File: src/rtl/song_reader.sv
// song_reader: steps through a 32-note song in ROM and hands each note to the note player
// Ports: clk, reset (sync, active-high); play (level run/pause); song (song select);
//   note_done (player finished current note); rom_addr/rom_data (1-cycle-latency ROM);
//   note_to_load/duration_to_load (registered note word); load_new_note, song_done (pulses)
module song_reader #(
  parameter int NOTE_BITS = 5
) (
  input  logic                 clk,
  input  logic                 reset,
  input  logic                 play,
  input  logic [1:0]           song,
  input  logic                 note_done,
  output logic [NOTE_BITS+1:0] rom_addr,
  input  logic [11:0]          rom_data,
  output logic [5:0]           note_to_load,
  output logic [5:0]           duration_to_load,
  output logic                 load_new_note,
  output logic                 song_done
);
  typedef enum logic [2:0] {IDLE, RD, CHK, LOAD, WAIT} state_t;
  state_t               r_state;
  logic [1:0]           r_song;
  logic [NOTE_BITS-1:0] r_idx;
  logic                 r_pend;
  assign rom_addr = {r_song, r_idx};
  always_ff @(posedge clk) begin
    if (reset) begin
      r_state          <= IDLE;
      r_song           <= song;
      r_idx            <= '0;
      r_pend           <= 1'b0;
      note_to_load     <= '0;
      duration_to_load <= '0;
      load_new_note    <= 1'b0;
      song_done        <= 1'b0;
    end else begin
      load_new_note <= 1'b0;
      song_done     <= 1'b0;
      // a new song selection restarts from note 0, overriding anything else this cycle
      if (r_state != IDLE && song != r_song) begin
        r_song  <= song;
        r_idx   <= '0;
        r_pend  <= 1'b0;
        r_state <= RD;
      end else begin
        case (r_state)
          IDLE: begin
            r_song <= song;
            r_idx  <= '0;
            r_pend <= 1'b0;
            if (play) r_state <= RD;
          end
          RD: if (play) r_state <= CHK;
          CHK: if (play) begin
            if (rom_data[5:0] == 6'd0) begin
              song_done <= 1'b1;
              r_state   <= IDLE;
            end else begin
              note_to_load     <= rom_data[11:6];
              duration_to_load <= rom_data[5:0];
              r_state          <= LOAD;
            end
          end
          LOAD: if (play) begin
            load_new_note <= 1'b1;
            r_state       <= WAIT;
          end
          WAIT: begin
            // a note_done seen while paused is remembered until play returns
            if (!play) r_pend <= r_pend | note_done;
            else if (note_done || r_pend) begin
              r_pend <= 1'b0;
              if (&r_idx) begin
                song_done <= 1'b1;
                r_idx     <= '0;
                r_state   <= IDLE;
              end else begin
                r_idx   <= r_idx + 1'b1;
                r_state <= RD;
              end
            end
          end
          default: r_state <= IDLE;
        endcase
      end
    end
  end
endmodule

File: config.mk
export PLATFORM = asap7
export DESIGN_NAME = song_reader
export DESIGN_NICKNAME = d
export VERILOG_FILES = /design/src/rtl/song_reader.sv
export SDC_FILE = /design/constraint.sdc
export NUM_CORES = 1
export LEC_CHECK = 0
export BUFFER_PORTS_ARGS = -buffer_cell BUFx2_ASAP7_75t_R
export CAP_MARGIN = 25
export CORE_MARGIN = 3
export CORE_UTILIZATION = 45
export CORNER = WC
export CTS_CLUSTER_SIZE = 20
export DETAILED_ROUTE_END_ITERATION = 16
export PLACE_DENSITY = 0.72
export RECOVER_POWER = 100
export SLEW_MARGIN = 20
export SYNTH_ARGS = -nofsm -noshare
export SYNTH_HDL_FRONTEND = slang
export SYNTH_SLANG_ARGS = --single-unit
File: constraint.sdc
# times in ps, capacitances in fF
create_clock -name clk -period 410 [get_ports clk]
set_clock_uncertainty 15 [all_clocks]
set_input_delay 61.5 -clock clk [delete_from_list [all_inputs] [get_ports clk]]
set_output_delay 61.5 -clock clk [all_outputs]
set_load 3 [all_outputs]
==> run summary, run 1 <==
Power Dens Cells: 4370 mW/mm²
Hold WC Path Type: in2reg
Max Fclk: 2530 MHz
Inserted Diodes: 0
Row count: 24
Largest stage delay on the critical path: 106 ps
Iteration-0 DRC count of the detailed router: 34
Cell count after synthesis: 162
Share of cells above drive strength 1: 0.461
Flop2flop setup slack: 14 ps
CTS-repair resized insts: 0
Final setup fails: 0
Dominant cells by area after synthesis: DFFHQNx1 34%, OA211x2 9.3%, BUFx6f 7.5%
Crit-path leading delay family: simple AND/OR/NAND/NOR gates
M2 wire length: 147 µm
Tot GR Track Use: 0.0346
Drt pass-1 iters: 3
Layout Utilization: 0.543
MaxCap Viol Count: 0
Post-CTS Setup Bufs: 0
GR Overflow Total: 0
Rel. slew slack: 0.626
Syn-to-layout area delta: 12.6%
Register area share after synthesis: 0.343
Synth top area share: 0.343
Worst-Margin Slew: 120 ps
CTS Hold Bufs: 5
Routed WL per cell: 1.95 µm
Maximum vdd drop: 1.51 mV
Status: completed
Clock tree sinks: 25
Worst setup EP type: flip-flop
CTS tree: done
Leakage: 308 nW
Top FF cell, synth: DFFHQNx1
Cts bufs inserted: 3
PortBufs: 38
Synth async-reset ratio: 0
Synth cell count leaders: 27 x INVx1, 25 x DFFHQNx1, 17 x OA211x2, 15 x OR3x1, 11 x BUFx6f
Root Driver: BUFx2
DR top layer: M5
Period utilization: 0.965
Syn_area_per_cell: 0.131 µm²
Via count: 1,482
Arrival @ worst endpoint: 440 ps
M3 WL post-DR: 217 µm
Detail Placement HPWL: 385 µm
Skew-Pair Late Insertion Delay: 80 ps
Count leader, synth: INVx1
Slew Limit Fails: 0
Post-DRT Antenna Nets: 0
Final Hold Fails: 0
Largest net degree at the start of global routing: 17
RSZ-0062 raised after global routing: false
Setup TNS: 0 ps
Layout net count: 212
Vias per cell: 6.15
Netlist cell types: 33
DRC: 0
Minimum clock period: 396 ps
Crit path cell chain: BUFx6f -> INVx8 -> OR5x1 -> NOR2x1 -> OA211x2
First-pass GRT wire length: 727 µm
Final GP Congestion: 0.483
Critical path's slowest cell: DFFHQNx1
Area of the mapped netlist: 21.3 µm²
Clk buf depth: 2
Design Power: 0.105 mW
Synth warn: 1
Req. time, crit path: 455 ps
Crit Path Category: reg2reg
Initial Utilization: 0.482
Worst Path Max Fanout: 12
Full die area: 166 µm²
Syn_nets: 180
Vias in the first global route: 1,457
Leading area contributor after synthesis: DFFHQNx1
Core Area: 44.1 µm²
Startpoint Class: flip-flop
Seq cells post-synth: 25
H-tree depth: 1
Die Ht: 12.9 µm
M4 routed wirelength: 55 µm
FILL cells: 236
Buf/Inv on CP: 2
Ports: 39
Worst-path clk slew: 76 ps
WL final: 469 µm
Die Width: 12.9 µm
area by class of cell:
type / count / area [µm²] / area share
well taps: 48 / 1.40 / 0.0585
repair buffers: 48 / 3.59 / 0.150
flip-flops and latches: 25 / 7.29 / 0.305
multi-input cells: 88 / 10.0 / 0.418
inverters: 28 / 1.33 / 0.0554
clock inverters: 1 / 0.117 / 0.00487
clock buffers: 3 / 0.219 / 0.00914
metal layers:
layer,up-vias,global-route usage
M1,596,-
M2,768,0.0617
M3,86,0.0671
M4,32,0.0190
M5,0,0.0218
M6,0,0
M7,-,0
cell families after synthesis:
logic type | after synthesis | share of synthesized area
buf+inv | 49 | 0.187
simple gates | 49 | 0.231
compound gates | 34 | 0.202
fa+ha+maj | 1 | 0.00617
flops | 25 | 0.343
xor+xnor | 4 | 0.0316
registers in the layout, summed over array words and instances, names as in the netlist:
signal,cells
duration_to_load,6
note_to_load,6
r_idx,5
r_state,3
r_song,2
load_new_note,1
r_pend,1
song_done,1
report_power, final:
| part | internal, mW | switching (mW) | leakage (nW) | total [mW] |
|---|---|---|---|---|
| Combinational | 0.00827 | 0.0100 | 238 | 0.0185 |
| Sequential | 0.0578 | 0.000674 | 64.6 | 0.0586 |
| Clock | 0.00759 | 0.0199 | 4.95 | 0.0275 |
path summary, 6_finish.rpt:
path         startpoint                  end  cells past startpoint
max          r_state[2]  duration_to_load[5]                      5
min                play            song_done                      2
max reg2reg  r_state[2]  duration_to_load[5]                      5
min reg2reg    r_idx[3]             r_idx[3]                      1
layout by cell type (no fill, tap or decap), types with 4 or more instances in the layout:
cell type and instances:
DFFHQNx1 25, AO21x1 4, BUFx2 49, AND2x2 6, INVx1 27, NAND2x1 7, OA21x2 4, NOR2x1 6
OR3x1 15, OA211x2 17
per-stage QoR:
| step | cells | instance area [µm²] | worst slack [ps] | hold WS [ps] |
|---|---|---|---|---|
| 4_1_cts | 241 | 23.9 | 15.9 | 3.38 |
| 5_1_grt | 241 | 23.9 | 4.16 | 2.26 |
| 3_3_place_gp | 232 | 23.2 | 23.0 | 64.5 |
| 3_5_place_dp | 232 | 23.2 | 19.9 | 65.0 |
| 6_report | 241 | 23.9 | 14.5 | 3.60 |
| 2_1_floorplan | 162 | 21.3 | 2.41 | 43.0 |
Power figures use the tool's default switching activity.
==> run 2, diff against run 1 <==
CELL_PAD_IN_SITES_DETAIL_PLACEMENT = 0   (was default)
CELL_PAD_IN_SITES_GLOBAL_PLACEMENT = 1   (was default)
CORE_UTILIZATION = 38   (was 45)
PLACE_DENSITY = default   (was 0.72)
PLACE_DENSITY_LB_ADDON = 0.1   (was default)
==> run 2 against run 1 <==
Combinational power is 4% higher; routed wire length is 2.8% higher; non-clock buffer count is 5 higher; global-route usage is 0.26 points lower; register-to-register slack worse by 7 ps; sequential share of layout area is 1.1 points lower; highest routed layer unchanged; sequential cell count stayed put; critical path depth is 1 higher; die area is 9.6% higher; via count is 0.94% higher.
==> run summary, run 2 (same netlist as run 1, synthesis figures left out) <==
Status: completed
Flop2flop setup slack: 7 ps
Die Width: 13.5 µm
CTS tree: done
Initial Utilization: 0.406
Worst-path clk slew: 72 ps
Syn-to-layout area delta: 16.7%
M2 wire length: 185 µm
Commonest non-fill, non-tap cell in the layout: BUFx2
Iteration-0 DRC count of the detailed router: 45
GR Overflow Total: 0
Design Area, Final: 24.8 µm²
Routed WL per cell: 1.93 µm
Worst r2r dst: note_to_load[3]
Root Driver: BUFx2
Leakage: 323 nW
Cts bufs inserted: 3
Core Area: 52.3 µm²
DRC: 0
Rel. slew slack: 0.664
Vias per cell: 5.98
WL final: 482 µm
Inserted Diodes: 0
Clk buf depth: 2
Row count: 26
Detail Placement HPWL: 387 µm
Crit Path Category: reg2reg
Final GP Congestion: 0.510
Power Dens Cells: 4900 mW/mm²
R2R cell count: 6
Worst R2R Start: r_state[2]
M3 WL post-DR: 199 µm
Placed Area: 23.4 µm²
Share of cells above drive strength 1: 0.480
Setup crit end: note_to_load[3]
Max Fclk: 2480 MHz
Layout net count: 217
Design Power: 0.122 mW
Pre-CTS WS: 15.2 ps
Tot GR Track Use: 0.0320
Minimum clock period: 403 ps
Critical Path Start: r_state[2]
H-tree depth: 1
Worst setup EP type: flip-flop
Req. time, crit path: 474 ps
RSZ-0062 raised after global routing: false
MaxCap Viol Count: 0
Worst-Margin Slew: 107 ps
Most frequent cells in the layout: 54 x BUFx2, 27 x INVx1, 25 x DFFHQNx1
Largest net degree at the start of global routing: 17
Drt pass-1 iters: 4
Setup TNS: 0 ps
Largest regs: duration_to_load (6), note_to_load (6), r_idx (5)
Vias in the first global route: 1,381
PortBufs: 38
Final setup fails: 0
Ports: 39
Layout Utilization: 0.474
Worst Path Max Fanout: 12
Hold WC Path Type: in2reg
Slack of the critical path: 7.26 ps
Clock tree sinks: 25
Startpoint Class: flip-flop
Arrival @ worst endpoint: 467 ps
Skew-Pair Late Insertion Delay: 77 ps
Post-DRT Antenna Nets: 0
Final Hold Fails: 0
Full die area: 182 µm²
Maximum vdd drop: 1.44 mV
Worst hold path depth: 2
Via count: 1,496
Slew Limit Fails: 0
Period utilization: 0.982
Die Ht: 13.5 µm
First-pass GRT wire length: 730 µm
M4 routed wirelength: 59 µm
-- run 2: worst min path at each step --
stage	slack, ps	start	endpoint
after floorplan	43	reset	r_state[0]
after global placement	64	song[0]	r_song[0]
after detailed placement	65	song[1]	r_song[1]
after CTS	0.2	reset	r_state[0]
after global routing	1	play	song_done
final	5	play	song_done
-- run 2: what timing repair did --
action,in CTS,in global routing
resized for setup,0,2
hold buffers,5,1
endpoints found under the hold margin,3,1
setup buffers,0,2
endpoints found under the setup margin,0,12
-- run 2: through the flow --
| stage | instances | hold WS (ps) |
|---|---|---|
| final | 250 | 5.18 |
| after global routing | 250 | 0.977 |
| after CTS | 247 | 0.229 |
| after detailed placement | 238 | 64.9 |
| after global placement | 238 | 64.4 |
| after floorplan | 162 | 43.0 |
-- run 2: power by group --
part / internal (mW) / total [mW] / switching [mW]
combinational: 0.00877 / 0.0193 / 0.0102
sequential: 0.0578 / 0.0586 / 0.000713
clock: 0.0251 / 0.0437 / 0.0186
-- run 2: critical path, cell delays in order (launching register included) --
cell and delay, ps:
DFFHQNx1 100, BUFx3 45, INVx8 15, OR5x1 85, BUFx6f 44, OR3x1 45, OA211x2 54
-- run 2: area by class of cell --
| cell class | count | area, µm² |
|---|---|---|
| sequential | 25 | 7.29 |
| clock buffer | 4 | 0.656 |
| fill | 282 | 27.5 |
| multi-input combinational | 88 | 10.1 |
| inverter | 28 | 1.33 |
| tap | 52 | 1.52 |
| timing repair buffer | 53 | 3.95 |
-- run 2: routing by layer --
metal / global-route usage / part of all wire
M3: 0.0552 / 0.41
M5: 0.0178 / 0.079
M2: 0.0646 / 0.38
M7: 0 / 0
M4: 0.0205 / 0.12
M6: 0 / 0
